This design was run with modified .lib files in place of the original ASAP7 PDK's. Gate delays, capacitances and power were changed (see the excerpt below), so these are not the results of the original ASAP7. The PDK's .lef, .gds and wire RC files are unchanged.

<file path="src/rtl/macc_pkg.sv">
// Shared constants and state encoding for the x29 MACC frame sequencer.
package macc_pkg;

   localparam int MACC_PIPE_DEPTH = 2;
   localparam int MACC_COEF       = 29;

   typedef enum logic [1:0] {
      IDLE = 2'd0,
      RUN  = 2'd1,
      TAIL = 2'd2
   } state_t;

endpackage

</file>
<file path="src/rtl/macc_tag_pipe.sv">
// Last-sample tag shift register that tracks frame ends through the MACC pipe.
module macc_tag_pipe
   import macc_pkg::*;
(
   input  logic clk,
   input  logic rst,
   input  logic ce,
   input  logic last_in,
   input  logic sample_acc,
   output logic in_flight,
   output logic tag_exit,
   output logic flush_need
);

   logic [MACC_PIPE_DEPTH-1:0] tag_p0;

   always_ff @(posedge clk or posedge rst) begin
      if (rst) begin
         tag_p0 <= '0;
      end else if (ce) begin
         tag_p0 <= {tag_p0[MACC_PIPE_DEPTH-2:0], last_in};
      end
   end

   // The MACC sum is complete on the ce-edge that shifts the oldest tag out.
   assign in_flight  = |tag_p0;
   assign tag_exit   = ce & tag_p0[MACC_PIPE_DEPTH-1];
   assign flush_need = in_flight & ~sample_acc;

endmodule

</file>
<file path="src/rtl/macc_frame_ctrl.sv">
// Frame sequencer: feeds samples to an external x29 MACC and returns one sum per frame.
module macc_frame_ctrl
   import macc_pkg::*;
#(
   parameter int SIZEIN  = 16,
   parameter int SIZEOUT = 40,
   parameter int LEN_W   = 8
) (
   input  logic                      clk,
   input  logic                      rst,
   input  logic [LEN_W-1:0]          cfg_len,
   input  logic                      in_valid,
   output logic                      in_ready,
   input  logic signed [SIZEIN-1:0]  in_data,
   output logic                      res_valid,
   input  logic                      res_ready,
   output logic signed [SIZEOUT-1:0] res_data,
   output logic                      busy,
   output logic                      macc_ce,
   output logic                      macc_sload,
   output logic signed [SIZEIN-1:0]  macc_a,
   input  logic signed [SIZEOUT-1:0] macc_accum
);

   function automatic logic [LEN_W-1:0] eff_len(input logic [LEN_W-1:0] l);
      return (l == '0) ? LEN_W'(1) : l;
   endfunction

   state_t            state_q, state_d;
   logic [LEN_W-1:0]  cnt_q, cnt_d;
   logic [LEN_W-1:0]  len_q, len_d;
   logic              first_d;
   logic              rdy_en_q;
   logic              pend_q;
   logic              res_valid_q;
   logic signed [SIZEOUT-1:0] res_data_q;

   logic stall, accept, ce, capture, last_acc, is_first;
   logic in_flight, tag_exit, flush_need;

   // A finished sum must not be overwritten while the result port is blocked.
   assign stall    = res_valid_q & ~res_ready & (in_flight | pend_q);
   assign in_ready = rdy_en_q & ~stall;
   assign accept   = in_valid & in_ready;
   assign ce       = accept | (flush_need & ~stall);
   assign capture  = pend_q & (~res_valid_q | res_ready);
   assign is_first = (state_q != RUN);

   macc_tag_pipe u_tag_pipe (
      .clk        (clk),
      .rst        (rst),
      .ce         (ce),
      .last_in    (last_acc),
      .sample_acc (accept),
      .in_flight  (in_flight),
      .tag_exit   (tag_exit),
      .flush_need (flush_need)
   );

   always_ff @(posedge clk or posedge rst) begin
      if (rst) begin
         state_q <= IDLE;
         cnt_q   <= '0;
         len_q   <= '0;
      end else begin
         state_q <= state_d;
         cnt_q   <= cnt_d;
         len_q   <= len_d;
      end
   end

   always_comb begin
      state_d  = state_q;
      cnt_d    = cnt_q;
      len_d    = len_q;
      last_acc = 1'b0;
      case (state_q)
         IDLE, TAIL: begin
            if (accept) begin
               len_d = eff_len(cfg_len);
               cnt_d = LEN_W'(1);
               if (eff_len(cfg_len) == LEN_W'(1)) begin
                  last_acc = 1'b1;
                  state_d  = TAIL;
               end else begin
                  state_d  = RUN;
               end
            end else if (state_q == TAIL && !in_flight) begin
               state_d = IDLE;
            end
         end
         RUN: begin
            if (accept) begin
               if (cnt_q == len_q - LEN_W'(1)) begin
                  last_acc = 1'b1;
                  cnt_d    = '0;
                  state_d  = TAIL;
               end else begin
                  cnt_d = cnt_q + LEN_W'(1);
               end
            end
         end
         default: state_d = IDLE;
      endcase
   end

   // sload follows the first sample by one ce-cycle to clear the accumulator.
   always_ff @(posedge clk or posedge rst) begin
      if (rst) begin
         first_d     <= 1'b0;
         rdy_en_q    <= 1'b0;
         pend_q      <= 1'b0;
         res_valid_q <= 1'b0;
         res_data_q  <= '0;
      end else begin
         rdy_en_q <= 1'b1;
         if (ce) begin
            first_d <= accept & is_first;
         end
         pend_q <= tag_exit | (pend_q & ~capture);
         if (capture) begin
            res_valid_q <= 1'b1;
            res_data_q  <= macc_accum;
         end else if (res_ready) begin
            res_valid_q <= 1'b0;
         end
      end
   end

   assign res_valid  = res_valid_q;
   assign res_data   = res_data_q;
   assign busy       = (state_q != IDLE) | in_flight | pend_q;
   assign macc_ce    = ce;
   assign macc_sload = first_d;
   assign macc_a     = accept ? in_data : '0;

endmodule

</file>
<file path="config.mk">
export PLATFORM = asap7
export DESIGN_NAME = macc_frame_ctrl
export DESIGN_NICKNAME = d
export VERILOG_FILES = /design/src/rtl/macc_pkg.sv /design/src/rtl/macc_tag_pipe.sv /design/src/rtl/macc_frame_ctrl.sv
export SDC_FILE = /design/constraint.sdc
export NUM_CORES = 1
export LEC_CHECK = 0
export ABC_CLOCK_PERIOD_IN_PS = 760
export BUFFER_PORTS_ARGS = -buffer_cell BUFx2_ASAP7_75t_R
export CORE_MARGIN = 1
export CORE_UTILIZATION = 56
export CORNER = WC
export CTS_CLUSTER_DIAMETER = 15
export DETAILED_ROUTE_END_ITERATION = 6
export PLACE_DENSITY = 0.86
export SLEW_MARGIN = 30
export SYNTH_ARGS = -nofsm -noshare
export SYNTH_HDL_FRONTEND = slang
export SYNTH_SLANG_ARGS = --single-unit
export TNS_END_PERCENT = 5
export WC_NLDM_LIB_FILES = /design/modified/asap7sc7p5t_AO_RVT_SS_nldm_211120.lib /design/modified/asap7sc7p5t_INVBUF_RVT_SS_nldm_220122.lib /design/modified/asap7sc7p5t_OA_RVT_SS_nldm_211120.lib /design/modified/asap7sc7p5t_SIMPLE_RVT_SS_nldm_211120.lib /design/modified/asap7sc7p5t_SEQ_RVT_SS_nldm_220123.lib
</file>
<file path="constraint.sdc">
# times in ps, capacitances in fF
create_clock -name clk -period 760 [get_ports clk]
set_input_delay 152 -clock clk [delete_from_list [all_inputs] [get_ports clk]]
set_output_delay 152 -clock clk [all_outputs]
set_load 2 [all_outputs]
</file>
<file path="asap7_excerpts/config.mk">
# From asap7/config.mk (excerpt)
# The design's config.mk overrides what is set with ?=.
export DONT_USE_CELLS          = *x1p*_ASAP7* *xp*_ASAP7*
export DONT_USE_CELLS          += SDF* ICG*
export IO_PLACER_H             ?= M4
export IO_PLACER_V             ?= M5
export PLACE_DENSITY ?= 0.60
export MIN_ROUTING_LAYER       ?= M2
export MIN_CLK_ROUTING_LAYER   ?= M4
export MAX_ROUTING_LAYER       ?= M7
</file>
<file path="asap7_excerpts/tech.lef">
# From asap7/lef/asap7_tech_1x_201209.lef (excerpt)
LAYER M1
  TYPE ROUTING ;
  DIRECTION VERTICAL ;
  PITCH 0.036 ;
  WIDTH 0.018 ;
END M1
LAYER M2
  TYPE ROUTING ;
  DIRECTION HORIZONTAL ;
  WIDTH 0.018 ;
  PITCH 0.045 0.036 ;
END M2
LAYER M3
  TYPE ROUTING ;
  DIRECTION VERTICAL ;
  PITCH 0.036 ;
  WIDTH 0.018 ;
END M3
LAYER M4
  TYPE ROUTING ;
  DIRECTION HORIZONTAL ;
  PITCH 0.048 ;
  WIDTH 0.024 ;
END M4
LAYER M5
  TYPE ROUTING ;
  DIRECTION VERTICAL ;
  PITCH 0.048 ;
  WIDTH 0.024 ;
END M5
LAYER M6
  TYPE ROUTING ;
  DIRECTION HORIZONTAL ;
  PITCH 0.064 ;
  WIDTH 0.032 ;
END M6
LAYER M7
  TYPE ROUTING ;
  DIRECTION VERTICAL ;
  PITCH 0.064 ;
  WIDTH 0.032 ;
  TYPE ROUTING ;
  DIRECTION VERTICAL ;
END M7
# From asap7/lef/asap7sc7p5t_28_R_1x_220121a.lef (excerpt)
SITE asap7sc7p5t
  CLASS CORE ;
  SIZE 0.054 BY 0.270 ;
END asap7sc7p5t
</file>
<file path="asap7_excerpts/setRC.tcl">
# From asap7/setRC.tcl (excerpt)
# Resistance in kohm and capacitance in fF, per um of wire. Final timing uses extracted values instead.
set_layer_rc -layer M2 -resistance 4.62311E-02 -capacitance 1.84542E-01
set_layer_rc -layer M3 -resistance 3.63251E-02 -capacitance 1.53955E-01
set_layer_rc -layer M4 -resistance 2.03083E-02 -capacitance 1.89434E-01
set_layer_rc -layer M5 -resistance 1.93005E-02 -capacitance 1.71593E-01
set_layer_rc -layer M6 -resistance 1.18619E-02 -capacitance 1.76146E-01
set_layer_rc -layer M7 -resistance 1.25311E-02 -capacitance 1.47030E-01
set_wire_rc -signal -resistance 3.23151E-02 -capacitance 1.73323E-01
set_wire_rc -clock -resistance 5.13971E-02 -capacitance 1.44549E-01
</file>
<file path="asap7_excerpts/modified/cells.lib">
/* modified .lib (not the original values) */
/* Excerpt of the modified library that the flow read. It holds, for a selection of cell families,
   the type with the most total area after synthesis of the first run. Some cells of the worst setup
   path after synthesis of the first run are included. Some of that path's arcs have their delay
   table, with only the index points near the path's slews and loads. Further tables are examples,
   with their first few index points only. All files have the units and conditions of the first.
   Other cells, attributes and tables are omitted. */
/* /design/modified/asap7sc7p5t_AO_RVT_SS_nldm_211120.lib (modified) */
library (asap7sc7p5t_AO_RVT_SS_nldm_211120) {
  delay_model : table_lookup;
  capacitive_load_unit (1,ff);
  leakage_power_unit : "1pW";
  time_unit : "1ps";
  voltage_unit : "1V";
  nom_voltage : 0.63;
  lu_table_template (delay_template_7x7_x1) {
    variable_1 : input_net_transition;
    variable_2 : total_output_net_capacitance;
  }
  cell (AO21x1_ASAP7_75t_R) {
    area : 0.08748;
    leakage_power () {
      value : 861.608;
    }
    pin (Y) {
      direction : output;
      function : "(A1 * A2) + (B)";
      timing () {
        related_pin : "A1";
        timing_sense : positive_unate;
        timing_type : combinational;
        cell_rise (delay_template_7x7_x1) {
          index_1 ("5, 10, 20");
          index_2 ("0.72, 1.44, 2.88");
          values ( \
            "24.5304, 29.7503, 39.3674", \
            "25.7857, 31.0087, 40.6244", \
            "28.2136, 33.4025, 43.0214" \
          );
        }
      }
    }
    pin (A1) {
      direction : input;
      capacitance : 0.704873;
    }
    pin (A2) {
      direction : input;
      capacitance : 0.723705;
    }
    pin (B) {
      direction : input;
      capacitance : 0.724923;
    }
  }
}
/* /design/modified/asap7sc7p5t_INVBUF_RVT_SS_nldm_220122.lib (modified) */
library (asap7sc7p5t_INVBUF_RVT_SS_nldm_211120) {
  lu_table_template (delay_template_7x7_x1) {
    variable_1 : input_net_transition;
    variable_2 : total_output_net_capacitance;
  }
  cell (BUFx2_ASAP7_75t_R) {
    area : 0.0729;
    leakage_power () {
      value : 1225.84;
    }
    pin (Y) {
      direction : output;
      function : "A";
    }
    pin (A) {
      direction : input;
      capacitance : 0.683775;
    }
  }
  cell (BUFx3_ASAP7_75t_R) {
    area : 0.08748;
    pin (Y) {
      direction : output;
      function : "A";
      timing () {
        related_pin : "A";
        timing_sense : positive_unate;
        timing_type : combinational;
        cell_rise (delay_template_7x7_x1) {
          index_1 ("20, 40");
          index_2 ("2.88, 5.76, 11.52");
          values ( \
            "17.9087, 21.7917, 29.1279", \
            "21.8228, 25.6884, 33.0193" \
          );
        }
      }
    }
    pin (A) {
      direction : input;
      capacitance : 0.793404;
    }
  }
  cell (BUFx6f_ASAP7_75t_R) {
    area : 0.1458;
    pin (Y) {
      direction : output;
      function : "A";
      timing () {
        related_pin : "A";
        timing_sense : positive_unate;
        timing_type : combinational;
        cell_fall (delay_template_7x7_x1) {
          index_1 ("10, 20");
          index_2 ("2.88, 5.76, 11.52");
          values ( \
            "14.6886, 16.613, 19.8515", \
            "16.7088, 18.6716, 21.9461" \
          );
        }
      }
    }
    pin (A) {
      direction : input;
      capacitance : 1.51097;
    }
  }
  cell (INVx1_ASAP7_75t_R) {
    area : 0.04374;
    leakage_power () {
      value : 537.44;
    }
    pin (Y) {
      direction : output;
      function : "!A";
      timing () {
        related_pin : "A";
        timing_sense : negative_unate;
        timing_type : combinational;
        cell_rise (delay_template_7x7_x1) {
          index_1 ("5, 10, 20");
          index_2 ("0.72, 1.44, 2.88");
          values ( \
            "10.8303, 15.9394, 26.0278", \
            "12.759, 17.9034, 28.0033", \
            "16.5789, 21.8314, 31.954" \
          );
        }
      }
    }
    pin (A) {
      direction : input;
      capacitance : 0.607704;
    }
  }
}
/* /design/modified/asap7sc7p5t_OA_RVT_SS_nldm_211120.lib (modified) */
library (asap7sc7p5t_OA_RVT_SS_nldm_211120) {
  lu_table_template (delay_template_7x7_x1) {
    variable_1 : input_net_transition;
    variable_2 : total_output_net_capacitance;
  }
  power_lut_template (power_template_7x7_x1) {
    variable_1 : input_transition_time;
    variable_2 : total_output_net_capacitance;
  }
  cell (OA21x2_ASAP7_75t_R) {
    area : 0.10206;
    leakage_power () {
      value : 1522.36;
    }
    pin (Y) {
      direction : output;
      function : "(A1 * B) + (A2 * B)";
      timing () {
        related_pin : "A1";
        timing_sense : positive_unate;
        timing_type : combinational;
        cell_fall (delay_template_7x7_x1) {
          index_1 ("10, 20");
          index_2 ("1.44, 2.88");
          values ( \
            "37.5927, 42.8843", \
            "39.8877, 45.1951" \
          );
        }
      }
      internal_power () {
        related_pin : "B";
        when : "(!A1 * A2)";
        rise_power (power_template_7x7_x1) {
          index_1 ("5, 10, 20");
          index_2 ("1.44, 2.88, 5.76");
          values ( \
            "0.206481, 0.215552, 0.224002", \
            "0.203592, 0.212343, 0.22094", \
            "0.198713, 0.206637, 0.215222" \
          );
        }
      }
    }
    pin (A1) {
      direction : input;
      capacitance : 0.697687;
    }
    pin (A2) {
      direction : input;
      capacitance : 0.738377;
    }
    pin (B) {
      direction : input;
      capacitance : 0.722987;
    }
  }
}
/* /design/modified/asap7sc7p5t_SIMPLE_RVT_SS_nldm_211120.lib (modified) */
library (asap7sc7p5t_SIMPLE_RVT_SS_nldm_211120) {
  lu_table_template (delay_template_7x7_x1) {
    variable_1 : input_net_transition;
    variable_2 : total_output_net_capacitance;
  }
  power_lut_template (power_template_7x7_x1) {
    variable_1 : input_transition_time;
    variable_2 : total_output_net_capacitance;
  }
  cell (AND3x1_ASAP7_75t_R) {
    area : 0.08748;
    leakage_power () {
      value : 919.758;
    }
    pin (Y) {
      direction : output;
      function : "(A * B * C)";
      timing () {
        related_pin : "A";
        timing_sense : positive_unate;
        timing_type : combinational;
        cell_rise (delay_template_7x7_x1) {
          index_1 ("5, 10, 20");
          index_2 ("0.72, 1.44, 2.88");
          values ( \
            "24.9195, 29.4527, 37.3172", \
            "25.8601, 30.3666, 38.2536", \
            "28.0163, 32.536, 40.4175" \
          );
        }
      }
    }
    pin (A) {
      direction : input;
      capacitance : 0.757162;
    }
    pin (B) {
      direction : input;
      capacitance : 0.705364;
    }
    pin (C) {
      direction : input;
      capacitance : 0.704273;
    }
  }
  cell (NAND2x1_ASAP7_75t_R) {
    area : 0.08748;
    leakage_power () {
      value : 887.313;
    }
    pin (Y) {
      direction : output;
      function : "(!A) + (!B)";
      timing () {
        related_pin : "A";
        timing_sense : negative_unate;
        timing_type : combinational;
        cell_fall (delay_template_7x7_x1) {
          index_1 ("10, 20, 40, 80");
          index_2 ("2.88, 5.76");
          values ( \
            "16.8607, 26.7091", \
            "19.1151, 28.9829", \
            "23.1733, 33.228", \
            "29.3913, 41.0337" \
          );
        }
      }
      timing () {
        related_pin : "B";
        timing_sense : negative_unate;
        timing_type : combinational;
        cell_rise (delay_template_7x7_x1) {
          index_1 ("10, 20");
          index_2 ("0.72, 1.44, 2.88, 5.76");
          values ( \
            "10.8897, 14.7524, 22.1231, 36.6166", \
            "13.6874, 17.4094, 24.8562, 39.4348" \
          );
        }
      }
      internal_power () {
        related_pin : "B";
        rise_power (power_template_7x7_x1) {
          index_1 ("5, 10");
          index_2 ("0.72, 1.44, 2.88");
          values ( \
            "0.187349, 0.193209, 0.197472", \
            "0.179655, 0.186992, 0.192074" \
          );
        }
      }
    }
    pin (A) {
      direction : input;
      capacitance : 1.26711;
    }
    pin (B) {
      direction : input;
      capacitance : 1.26649;
    }
  }
  cell (NOR2x1_ASAP7_75t_R) {
    area : 0.08748;
    leakage_power () {
      value : 1474.26;
    }
    pin (Y) {
      direction : output;
      function : "(!A * !B)";
      timing () {
        related_pin : "A";
        timing_sense : negative_unate;
        timing_type : combinational;
        cell_rise (delay_template_7x7_x1) {
          index_1 ("5, 10, 20");
          index_2 ("0.72, 1.44");
          values ( \
            "9.90074, 13.2023", \
            "11.0595, 14.3856", \
            "13.0656, 16.4165" \
          );
        }
      }
    }
    pin (A) {
      direction : input;
      capacitance : 1.30688;
    }
    pin (B) {
      direction : input;
      capacitance : 1.32836;
    }
  }
  cell (OR2x2_ASAP7_75t_R) {
    area : 0.08748;
    pin (Y) {
      direction : output;
      function : "(A) + (B)";
      timing () {
        related_pin : "B";
        timing_sense : positive_unate;
        timing_type : combinational;
        cell_fall (delay_template_7x7_x1) {
          index_1 ("5, 10");
          index_2 ("1.44, 2.88");
          values ( \
            "31.602, 36.3387", \
            "32.7342, 37.4863" \
          );
        }
      }
    }
    pin (A) {
      direction : input;
      capacitance : 0.506146;
    }
    pin (B) {
      direction : input;
      capacitance : 0.520898;
    }
  }
  cell (OR3x1_ASAP7_75t_R) {
    area : 0.08748;
    leakage_power () {
      value : 1093.58;
    }
    pin (Y) {
      direction : output;
      function : "(A) + (B) + (C)";
    }
    pin (A) {
      direction : input;
      capacitance : 0.587622;
    }
    pin (B) {
      direction : input;
      capacitance : 0.546666;
    }
    pin (C) {
      direction : input;
      capacitance : 0.547224;
    }
  }
  cell (TIEHIx1_ASAP7_75t_R) {
    area : 0.04374;
    leakage_power () {
      value : 0.925386;
    }
    pin (H) {
      direction : output;
      function : "1";
    }
  }
  cell (XOR2x2_ASAP7_75t_R) {
    area : 0.16038;
    leakage_power () {
      value : 1876.17;
    }
    pin (Y) {
      direction : output;
      function : "(A * !B) + (!A * B)";
      timing () {
        related_pin : "A";
        timing_sense : positive_unate;
        timing_type : combinational;
        when : "!B";
        cell_rise (delay_template_7x7_x1) {
          index_1 ("5, 10");
          index_2 ("1.44, 2.88, 5.76");
          values ( \
            "31.7487, 37.6169, 47.7279", \
            "33.1486, 39.0043, 49.1081" \
          );
        }
      }
    }
    pin (A) {
      direction : input;
      capacitance : 0.838782;
    }
    pin (B) {
      direction : input;
      capacitance : 0.892144;
    }
  }
}
/* /design/modified/asap7sc7p5t_SEQ_RVT_SS_nldm_220123.lib (modified) */
library (asap7sc7p5t_SEQ_RVT_SS_nldm_220123) {
  lu_table_template (delay_template_7x7) {
    variable_1 : input_net_transition;
    variable_2 : total_output_net_capacitance;
  }
  power_lut_template (passive_power_template_7x1) {
    variable_1 : input_transition_time;
  }
  cell (DFFASRHQNx1_ASAP7_75t_R) {
    area : 0.37908;
    leakage_power () {
      value : 3323.64;
    }
    pin (QN) {
      direction : output;
      function : "IQN";
      timing () {
        related_pin : "CLK";
        timing_sense : non_unate;
        timing_type : rising_edge;
        cell_rise (delay_template_7x7) {
          index_1 ("5, 10");
          index_2 ("0.72, 1.44");
          values ( \
            "82.9522, 91.8961", \
            "84.9784, 93.9385" \
          );
        }
      }
    }
    pin (CLK) {
      direction : input;
      capacitance : 0.416623;
      internal_power () {
        when : "(!D * !RESETN * !SETN * !QN)";
        rise_power (passive_power_template_7x1) {
          index_1 ("5, 10");
          values ( \
            "0.286562, 0.28444" \
          );
        }
      }
    }
    pin (D) {
      direction : input;
      capacitance : 0.506699;
    }
    pin (RESETN) {
      direction : input;
      capacitance : 0.675864;
    }
    pin (SETN) {
      direction : input;
      capacitance : 0.985354;
    }
    ff (IQN,IQNN) {
      clear : "!SETN";
      clocked_on : "CLK";
      next_state : "!D";
      preset : "!RESETN";
    }
  }
}
</file>
(results with the modified .lib)
The excerpt's cells in the synthesized netlist of the first run
{"cell": "DFFASRHQNx1", "count": 64, "area_um2": 24.261}
{"cell": "OA21x2", "count": 51, "area_um2": 5.205}
{"cell": "NAND2x1", "count": 52, "area_um2": 4.549}
{"cell": "INVx1", "count": 59, "area_um2": 2.581}
{"cell": "AND3x1", "count": 26, "area_um2": 2.274}
{"cell": "XOR2x2", "count": 7, "area_um2": 1.123}
{"cell": "BUFx2", "count": 15, "area_um2": 1.094}
{"cell": "OR3x1", "count": 6, "area_um2": 0.525}
{"cell": "AO21x1", "count": 5, "area_um2": 0.437}
{"cell": "OR2x2", "count": 4, "area_um2": 0.350}
{"cell": "NOR2x1", "count": 3, "area_um2": 0.262}
{"cell": "BUFx6f", "count": 1, "area_um2": 0.146}
{"cell": "BUFx3", "count": 1, "area_um2": 0.087}
{"cell": "TIEHIx1", "count": 1, "area_um2": 0.044}
{"cell": "types not in the excerpt (17)", "count": 43, "area_um2": 5.409}
{"cell": "total", "count": 338, "area_um2": 48.347}

Cell delays on the worst setup path before layout of the first run
OpenSTA, ideal clock, no wires.
{"block": "synth_launch", "path_type": "input to output", "input_arrival_ps": 152.0}
{"cell": "OR2x2", "pins": "B -> Y", "edges": "fall -> fall", "input_slew_ps": 0.0, "fanout": 2, "load_fF": 1.96, "cell_delay_ps": 32.2, "t_out_ps": 184.2}
{"cell": "OA21x2", "pins": "A1 -> Y", "edges": "fall -> fall", "input_slew_ps": 19.6, "fanout": 1, "load_fF": 1.51, "cell_delay_ps": 40.0, "t_out_ps": 224.2}
{"cell": "BUFx6f", "pins": "A -> Y", "edges": "fall -> fall", "input_slew_ps": 18.2, "fanout": 10, "load_fF": 7.45, "cell_delay_ps": 19.3, "t_out_ps": 243.5}
{"cell": "NAND2x1", "pins": "B -> Y", "edges": "fall -> rise", "input_slew_ps": 11.5, "fanout": 3, "load_fF": 1.70, "cell_delay_ps": 16.5, "t_out_ps": 260.0}
{"cell": "BUFx3", "pins": "A -> Y", "edges": "rise -> rise", "input_slew_ps": 28.4, "fanout": 10, "load_fF": 7.10, "cell_delay_ps": 25.1, "t_out_ps": 285.1}
{"cell": "NAND2x1", "pins": "A -> Y", "edges": "rise -> fall", "input_slew_ps": 23.0, "fanout": 2, "load_fF": 3.19, "cell_delay_ps": 20.8, "t_out_ps": 305.9}
{"block": "synth_capture", "t_arrival_ps": 305.9, "t_required_ps": 608.0, "setup_slack_ps": 302.1}

(results with the modified .lib)
==> results.cfg, run 1 <==
[status]
outcome = finished clean

[synthesis]
syn_avg_cell_area_um2 = 0.143
synth-compound-area-share_pct = 15.3
yosys_warnings = 1
yosysMostFrequentCell = DFFASRHQNx1
yosys.area.top_type_share_pct = 50.2
ys_seq_area_share_pct = 50.2
synth-xor-area-share_pct = 4.01
synth_flop_cell = DFFASRHQNx1
postSynth.asyncResetShare_pct = 100
syn-cell-area_um2 = 48.3
synth_area_leaders = DFFASRHQNx1, OA21x2, NAND2x1, INVx1, AND3x1
synth-adder-area-share_pct = 0
netlist_instances = 338
synth-simple-area-share_pct = 22.4
synth_top_area_cell = DFFASRHQNx1
ys_top_cells_by_count = DFFASRHQNx1, INVx1, NAND2x1
ys_ff_latch = 64
synth_cell_types = 31
synth_comb_area_leader = simple AND/OR/NAND/NOR gates

[hold_path]
hold_depth = 1
hold_path_end = macc_sload
hold_path_class = reg -> reg
min_from = macc_sload

[critical_path]
cp_max_fo = 19
reg2reg_from = u_tag_pipe.tag_p0[1]
end_kind = primary output
r2r_slack_ps = 219
max_stage_delay_ps = 139
required_ps = 608
critPathKind = reg -> out
critPathArrivalTime_ps = 461
rr_worst_depth = 6
startpoint_type = flop
r2r_end = cnt_q[3]
worstPathCellList = AND3x1 -> OA21x2 -> NAND2x1 -> NAND2x1 -> BUFx2
path_common_cell = NAND2x1
crit_path_top_delay_cell = DFFASRHQNx1

[clock_tree]
clk_pin_slew_ps = 28
insertion_delay_ps = 56
cts_root_buffer = BUFx2
cts_buffers = 9
cts_hold_buf = 0
cts_buffer_depth = 2
h-tree-depth = 3
clkSinkCount = 64
cts.repair.resized = 0
postCtsSetupRepairBufs = 0
cts_tree = built

[place]
hpwl_um = 781
numPortBuffers = 128
place_congestion = 0.542

[timing]
whs_ps = 92.9
period_needed_ps = 613
hold_viol = 0
tightest_slew_ps = 213
skew_ps = 6.78
setup_violations = 0
relSlewSlack_pct = 33.3
tns_ps = 0
finalMaxSlewViolations = 0
fmax_ghz = 1.63
fin_crit_sh_pct = 80.6
rsz0062_at_grt = no

[floorplan]
fp.dieW_um = 11.3
die_area_um2 = 127
rows = 34
ioPinCount = 129
die_h_um = 11.3
initial_core_util_pct = 57.0
core_area_um2 = 84.8

[drt]
antenna_left = 0
drt_pass1_iterations = 4
finalWirelength_um = 989
vias = 3675
vias_per_cell = 6.07
drc = 0
drtIter0Drc = 107
wl_per_cell_um = 1.63

[pwr]
leakage_uw = 0.428
irDropWorstVdd_mv = 2.53
power-per-cell-area_nw_per_um2 = 7780

[cells_and_area]
synthToLayoutAreaGrowth_pct = 31.2
nFillCells = 440
seqCellArea_um2 = 24.3
drive_gt1_share_pct = 43.2
multi_input_area_um2 = 20.1
nets = 600
n_antenna_cell = 0

[grt]
grt_max_degree = 37
track_usage_pct = 9.69
grt_pass1_vias = 3526
grt_pass1_wl_um = 1580
overflow = 0

[job]
drv_cap = 0
-- logic make-up (layout without fill, tap and decap cells) --
family	count (synthesis)	after routing
xor gates and xnor gates	12	12
DFF	64	64
and+or+nand+nor	116	116
buffers and inverters	76	211
other	1	65
AOI/OAI and AO/OA	69	69
-- where the power goes --
part	leakage [µW]	switching (µW)	internal [µW]
Sequential	0.137	40.2	176
Combinational	0.279	89.8	137
Clock	0.0117	28.7	21.1
Total	0.428	159	334
-- sequential cells by signal, summed over array words and instances, names as in the netlist --
name / cells
res_data: 40
u_tag_pipe.tag_p0: 2
pend_q: 1
len_q: 8
macc_sload: 1
rdy_en_q: 1
cnt_q: 8
state_q: 2
res_valid: 1
-- layout make-up --
type                            instances  area share, %
Sequential cell                        64           38.2
Multi-Input combinational cell        197           31.7
Timing Repair Buffer                  136           16.4
Tie cell                               65           4.48
Inverter                               59           4.11
Tap cell                               68           3.13
Clock buffer                           11           1.36
Clock inverter                          5          0.575
-- worst max-delay path, delay by kind of cell, from the launching register on --
family,cells,cell delay (ps)
AO/OA/AOI/OAI,1,83
AND/OR/NAND/NOR,3,154
buffers and inverters,1,24
flip-flops,1,139
-- layout by cell type (no fill, tap or decap), types with 4 or more instances in the layout --
cell type	synthesis	routed
OA21x2	51	51
OAI21x1	7	7
OR3x1	6	6
XOR2x2	7	7
INVx1	59	59
AND4x2	5	5
TIEHIx1	1	65
OR2x2	4	4
AO21x1	5	5
OR4x2	4	4
BUFx2	15	139
XNOR2x2	4	4
NAND2x1	52	52
DFFASRHQNx1	64	64
AND3x1	26	26
-- how the worst max path moves through the flow --
stage	end	cells past startpoint	slack (ps)	start
after floorplan	macc_ce	6	302	res_ready
after global placement	len_q[0]	7	197	res_ready
after detailed placement	macc_ce	6	193	res_ready
after CTS	macc_ce	5	148	u_tag_pipe.tag_p0[1]
after global routing	macc_ce	5	130	u_tag_pipe.tag_p0[1]
final	macc_ce	5	147	u_tag_pipe.tag_p0[1]
-- metrics by stage --
stage	utilization [%]	instance area, µm²	total power (µW)	cells	setup slack, ps
after floorplan	-	51.1	385	402	302
after global placement	72.4	61.4	440	584	197
after detailed placement	73.4	62.2	445	589	193
after CTS	74.8	63.4	494	605	148
after global routing	74.8	63.4	507	605	130
final	74.8	63.4	493	605	147
-- per-layer routing --
metal	share of wire [%]	wire [µm]	global-route usage, %
M7	0	0	0
M6	0	0	0
M5	6.0	59	4.69
M4	15	145	4.42
M3	48	476	19.0
M2	31	307	19.8
(Power assumes the default switching activity.)
==> inputs of run 2 (changes only) <==
--- a/config.mk
+++ b/config.mk
@@ -5,14 +5,15 @@
 export SDC_FILE = /design/constraint.sdc
 export NUM_CORES = 1
 export LEC_CHECK = 0
-export ABC_CLOCK_PERIOD_IN_PS = 760
+export ABC_AREA = 1
+export ABC_CLOCK_PERIOD_IN_PS = 490
 export BUFFER_PORTS_ARGS = -buffer_cell BUFx2_ASAP7_75t_R
 export CORE_MARGIN = 1
-export CORE_UTILIZATION = 56
+export CORE_UTILIZATION = 47
 export CORNER = WC
 export CTS_CLUSTER_DIAMETER = 15
 export DETAILED_ROUTE_END_ITERATION = 6
-export PLACE_DENSITY = 0.86
+export PLACE_DENSITY = 0.76
 export SLEW_MARGIN = 30
 export SYNTH_ARGS = -nofsm -noshare
 export SYNTH_HDL_FRONTEND = slang
==> constraint.sdc (replaced) <==
# times in ps, capacitances in fF
create_clock -name clk -period 490 [get_ports clk]
set_input_delay 98 -clock clk [delete_from_list [all_inputs] [get_ports clk]]
set_output_delay 98 -clock clk [all_outputs]
set_load 2 [all_outputs]
(results with the modified .lib)
==> results.cfg, run 2 <==
[timing]
finalMaxSlewViolations = 0
fin_crit_sh_pct = 96.9
skew_ps = 4.93
period_needed_ps = 475
fmax_ghz = 2.11
relSlewSlack_pct = 46.9
tns_ps = 0
tightest_slew_ps = 170
worst_slack_ps = 15.2
setup_violations = 0
hold_viol = 0
rsz0062_at_grt = no

[drt]
wl_per_cell_um = 1.49
drc = 0
wl_m3_um = 465
vias = 3774
wl_m2_um = 328
vias_per_cell = 5.69
finalWirelength_um = 991
drtIter0Drc = 83
wl_m4_um = 101
drt_pass1_iterations = 3
antenna_left = 0

[grt]
overflow = 0
grt_pass1_wl_um = 1610
grt_pass1_vias = 3756
track_usage_pct = 8.13
grt_max_degree = 81

[synthesis]
yosys.area.top_type_share_pct = 47.7
synth_flop_cell = DFFASRHQNx1
netlist_instances = 377
synth_area_leaders = DFFASRHQNx1, NOR2x1, AO21x1, INVx1, AND2x2
synth_top_area_cell = DFFASRHQNx1
syn-cell-area_um2 = 50.9
synth_cell_types = 29
postSynth.asyncResetShare_pct = 100
ys_top_cells_by_count = NOR2x1, INVx1, DFFASRHQNx1
ys_seq_area_share_pct = 47.7
syn_avg_cell_area_um2 = 0.135
yosysMostFrequentCell = NOR2x1
ys_ff_latch = 64
yosys_warnings = 1

[floorplan]
fp.dieW_um = 12.4
ioPinCount = 129
die_area_um2 = 154
rows = 38
initial_core_util_pct = 47.8
die_h_um = 12.4
core_area_um2 = 106

[place]
post-place-ws_ps = 46.1
numPortBuffers = 128
placed_cells = 645
place_congestion = 0.553
hpwl_um = 807

[cells_and_area]
n_antenna_cell = 0
final_common_cell = BUFx2
synthToLayoutAreaGrowth_pct = 31.6
final_cell_mix = BUFx2, NOR2x1, INVx1, TIEHIx1, DFFASRHQNx1
largest_reg_flops = 40
drive_gt1_share_pct = 35.1
nFillCells = 618
stdcell_count = 663
final_util_pct = 62.9
nets = 651

[critical_path]
path_depth = 7
worstPathCellList = NOR2x1 -> INVx2 -> AO21x2 -> AND3x4 -> BUFx6f -> AND2x2 -> BUFx2
r2r_end = cnt_q[7]
critPathArrivalTime_ps = 377
r2r_slack_ps = 50
crit_path_top_delay_cell = DFFASRHQNx1
cp_max_fo = 21
rr_worst_depth = 8
path_delay_family = flip-flops
critPathKind = reg -> out
required_ps = 392
max_stage_delay_ps = 114
end_kind = primary output
crit_buf_inv = 3
startpoint_type = flop
critPathLaunch = res_valid
reg2reg_from = u_tag_pipe.tag_p0[0]

[status]
outcome = finished clean

[clock_tree]
cts_buffer_depth = 2
clkSinkCount = 64
cts_buffers = 9
insertion_delay_ps = 55
cts_tree = built
cts_root_buffer = BUFx2
clk_pin_slew_ps = 28
h-tree-depth = 3

[job]
drv_cap = 0

[hold_path]
hold_path_class = in -> async

[pwr]
irDropWorstVdd_mv = 5.66
power-per-cell-area_nw_per_um2 = 12900
p_total_uw = 867
leakage_uw = 0.469
-- run 2: changes by cell type in the layout (fill, tap and decap cells not counted), sizes merged, moves of 11 or more --
cell	change
NAND2	-31
NOR2	+73
NOR3	+11
AND3	-15
AND2	+21
AO21	+46
OA21	-50
-- run 2: logic make-up after synthesis --
family / after synthesis / synth area share [%]
buf+inv: 85 / 8.14
simple gates: 150 / 28.2
compound gates: 66 / 12.4
xor+xnor: 11 / 3.47
flops: 64 / 47.7
other cells: 1 / 0.0860
-- run 2: worst max-delay path by stage --
stage                  to  slack (ps)
4_1_cts         macc_a[5]           1
5_1_grt        macc_a[10]           1
3_3_place_gp   macc_a[14]          50
3_5_place_dp    macc_a[5]          46
2_1_floorplan    cnt_q[7]          25
6_report        macc_a[5]          15
-- run 2: where the power goes --
| group | internal (µW) | total (µW) | leakage [µW] | switching (µW) |
|---|---|---|---|---|
| registers | 267 | 321 | 0.122 | 53.8 |
| clock network | 38.4 | 79.7 | 0.0112 | 41.3 |
| logic | 229 | 466 | 0.336 | 236 |
-- run 2: area by class of cell --
type,count,area [µm²],share of cell area (%)
flip-flops and latches,64,24.3,36.2
clock inverters,2,0.131,0.196
inverters,72,3.24,4.84
multi-input cells,227,22.5,33.7
well taps,76,2.22,3.31
clock buffers,13,1.06,1.59
repair buffers,144,10.7,15.9
tie cells,65,2.84,4.25
-- run 2: routing by layer --
metal | global-route usage (%) | vias up | part of all wire [%]
M1 | - | 1496 | -
M2 | 16.4 | 1940 | 33
M3 | 15.4 | 236 | 47
M4 | 3.58 | 102 | 10
M5 | 5.14 | 0 | 9.7
M6 | 0 | 0 | 0
M7 | 0 | - | 0
-- run 2: repair_timing --
item                                   4_1_cts  5_1_grt
setup buffers                                0        3
gates resized for setup                      2        4
pin swaps                                    0        1
hold buffers                                 0        0
setup endpoints to repair                   16       16
gates cloned                                 0        0
endpoints found under the hold margin        0        0
-- run 2: stage by stage --
stage,hold slack [ps],area (µm²)
2_1_floorplan,92.1,53.7
3_3_place_gp,95.2,65.3
3_5_place_dp,94.7,65.3
4_1_cts,55.9,66.6
5_1_grt,51.4,66.9
6_report,54.7,66.9
==> inputs of run 3 (changes only) <==
--- a/config.mk
+++ b/config.mk
@@ -6,14 +6,14 @@
 export NUM_CORES = 1
 export LEC_CHECK = 0
 export ABC_AREA = 1
-export ABC_CLOCK_PERIOD_IN_PS = 490
+export ABC_CLOCK_PERIOD_IN_PS = 517
 export BUFFER_PORTS_ARGS = -buffer_cell BUFx2_ASAP7_75t_R
 export CORE_MARGIN = 1
-export CORE_UTILIZATION = 47
+export CORE_UTILIZATION = 52
 export CORNER = WC
 export CTS_CLUSTER_DIAMETER = 15
 export DETAILED_ROUTE_END_ITERATION = 6
-export PLACE_DENSITY = 0.76
+export PLACE_DENSITY = 0.8
 export SLEW_MARGIN = 30
 export SYNTH_ARGS = -nofsm -noshare
 export SYNTH_HDL_FRONTEND = slang
==> constraint.sdc (replaced) <==
# times in ps, capacitances in fF
create_clock -name clk -period 517 [get_ports clk]
set_input_delay 103.4 -clock clk [delete_from_list [all_inputs] [get_ports clk]]
set_output_delay 103.4 -clock clk [all_outputs]
set_load 2 [all_outputs]
(results with the modified .lib)
==> results.cfg, run 3 (synthesis results as in run 2) <==
[pwr]
p_total_uw = 822
power-per-cell-area_nw_per_um2 = 12300
irDropWorstVdd_mv = 4.18
leakage_uw = 0.470

[clock_tree]
cts_tree = built
clk_pin_slew_ps = 30
cts_root_buffer = BUFx2
cts_hold_buf = 0
cts_buffers = 9
clkSinkCount = 64
insertion_delay_ps = 55
cts_buffer_depth = 2
h-tree-depth = 3

[floorplan]
initial_core_util_pct = 53.2
die_h_um = 11.9
ioPinCount = 129
core_area_um2 = 95.5
fp.dieW_um = 11.9
rows = 36
die_area_um2 = 141

[place]
placed_area_um2 = 65.3
hpwl_um = 827
numPortBuffers = 128
place_congestion = 0.551

[hold_path]
hold_path_class = in -> async

[job]
drv_cap = 0

[critical_path]
startpoint_type = flop
cp_max_fo = 21
worstPathCellList = AND2x2 -> AO21x1 -> AND3x4 -> AO21x1 -> BUFx2
critPathArrivalTime_ps = 395
path_common_cell = AO21x1
critPathKind = reg -> out
crit_path_top_delay_cell = DFFASRHQNx1
end_kind = primary output
path_delay_family = flip-flops
max_stage_delay_ps = 128
required_ps = 414
crit_buf_inv = 1

[drt]
vias = 3757
drt_pass1_iterations = 4
wl_per_cell_um = 1.56
vias_per_cell = 5.71
wl_m2_um = 336
antenna_left = 0
drc = 0
wl_m3_um = 495
drtIter0Drc = 70
wl_m4_um = 103
finalWirelength_um = 1020

[cells_and_area]
final_common_cell = BUFx2
nets = 650
multi_input_area_um2 = 22.5
synthToLayoutAreaGrowth_pct = 31.5
nFillCells = 517
seqCellArea_um2 = 24.3
final_cell_mix = BUFx2, NOR2x1, INVx1, TIEHIx1, DFFASRHQNx1
n_antenna_cell = 0
postLayoutCellArea_um2 = 66.9
final_util_pct = 70.0
drive_gt1_share_pct = 34.8
largest_reg_flops = 40

[timing]
tightest_slew_ps = 130
tns_ps = 0
finalMaxSlewViolations = 0
rsz0062_at_grt = no
period_needed_ps = 498
setup_violations = 0
hold_viol = 0
fin_crit_sh_pct = 96.4
fmax_ghz = 2.01
skew_ps = 5.83
relSlewSlack_pct = 59.4

[grt]
overflow = 0
grt_pass1_vias = 3780
track_usage_pct = 9.27
grt_max_degree = 57
grt_pass1_wl_um = 1670

[status]
outcome = finished clean
run 3: changes by cell type in the layout (fill, tap and decap cells not counted), sizes merged:
cell,change
BUF,-1
run 3: worst reg2reg max path, stage by stage (launching register included):
cell	delay, ps
DFFASRHQNx1	122
XOR2x2	65
NOR2x1	25
INVx2	21
AND2x2	26
NOR2x1	21
NOR3x1	30
AOI21x1	59
NOR2x2	47
NOR2x1	18
run 3: path summary, 6_finish.rpt:
path / startpoint / end / slack, ps / depth (start not counted)
min: rst / res_data[34] / 37 / 2
max in group asynchronous: rst / cnt_q[1] / 356 / 5
max: u_tag_pipe.tag_p0[0] / macc_ce / 19 / 5
min reg2reg: macc_sload / macc_sload / 100 / 1
max reg2reg: len_q[7] / cnt_q[7] / 52 / 9
min in group clk: macc_accum[34] / res_data[34] / 62 / 2
run 3: repair_timing:
action                     4_1_cts  5_1_grt
resized for setup                1        1
setup endpoints to repair       17        1
setup buffers                    0        0
run 3: area by class of cell:
class / count / share of cell area [%]
multi-input cells: 227 / 33.7
tie cells: 65 / 4.25
clock buffers: 13 / 1.59
clock inverters: 2 / 0.196
inverters: 72 / 4.84
flip-flops and latches: 64 / 36.3
repair buffers: 143 / 16.0
well taps: 72 / 3.14
run 3: per-layer routing:
layer  GRT usage (%)  part of all wire [%]  up-vias
M2              18.6                    33     1934
M6                 0                     0        0
M1                 -                     -     1494
M4              4.19                    10       96
M3              18.7                    48      233
M5              4.43                   8.7        0
M7                 0                     0        -
run 3: power breakdown:
| group | total, µW | switching (µW) | leakage, µW | internal (µW) |
|---|---|---|---|---|
| logic | 441 | 225 | 0.338 | 216 |
| clock network | 76.3 | 39.9 | 0.0112 | 36.4 |
| registers | 304 | 50.9 | 0.122 | 253 |
run 3: per-stage QoR:
| stage | hold slack, ps | instances | setup WS (ps) |
|---|---|---|---|
| 3_5_place_dp | 102 | 641 | 35.2 |
| 5_1_grt | 32.7 | 658 | 3.12 |
| 3_3_place_gp | 97.7 | 641 | 47.6 |
| 6_report | 36.9 | 658 | 18.8 |
| 4_1_cts | 61.2 | 656 | 6.75 |
| 2_1_floorplan | 92.1 | 441 | 51.9 |
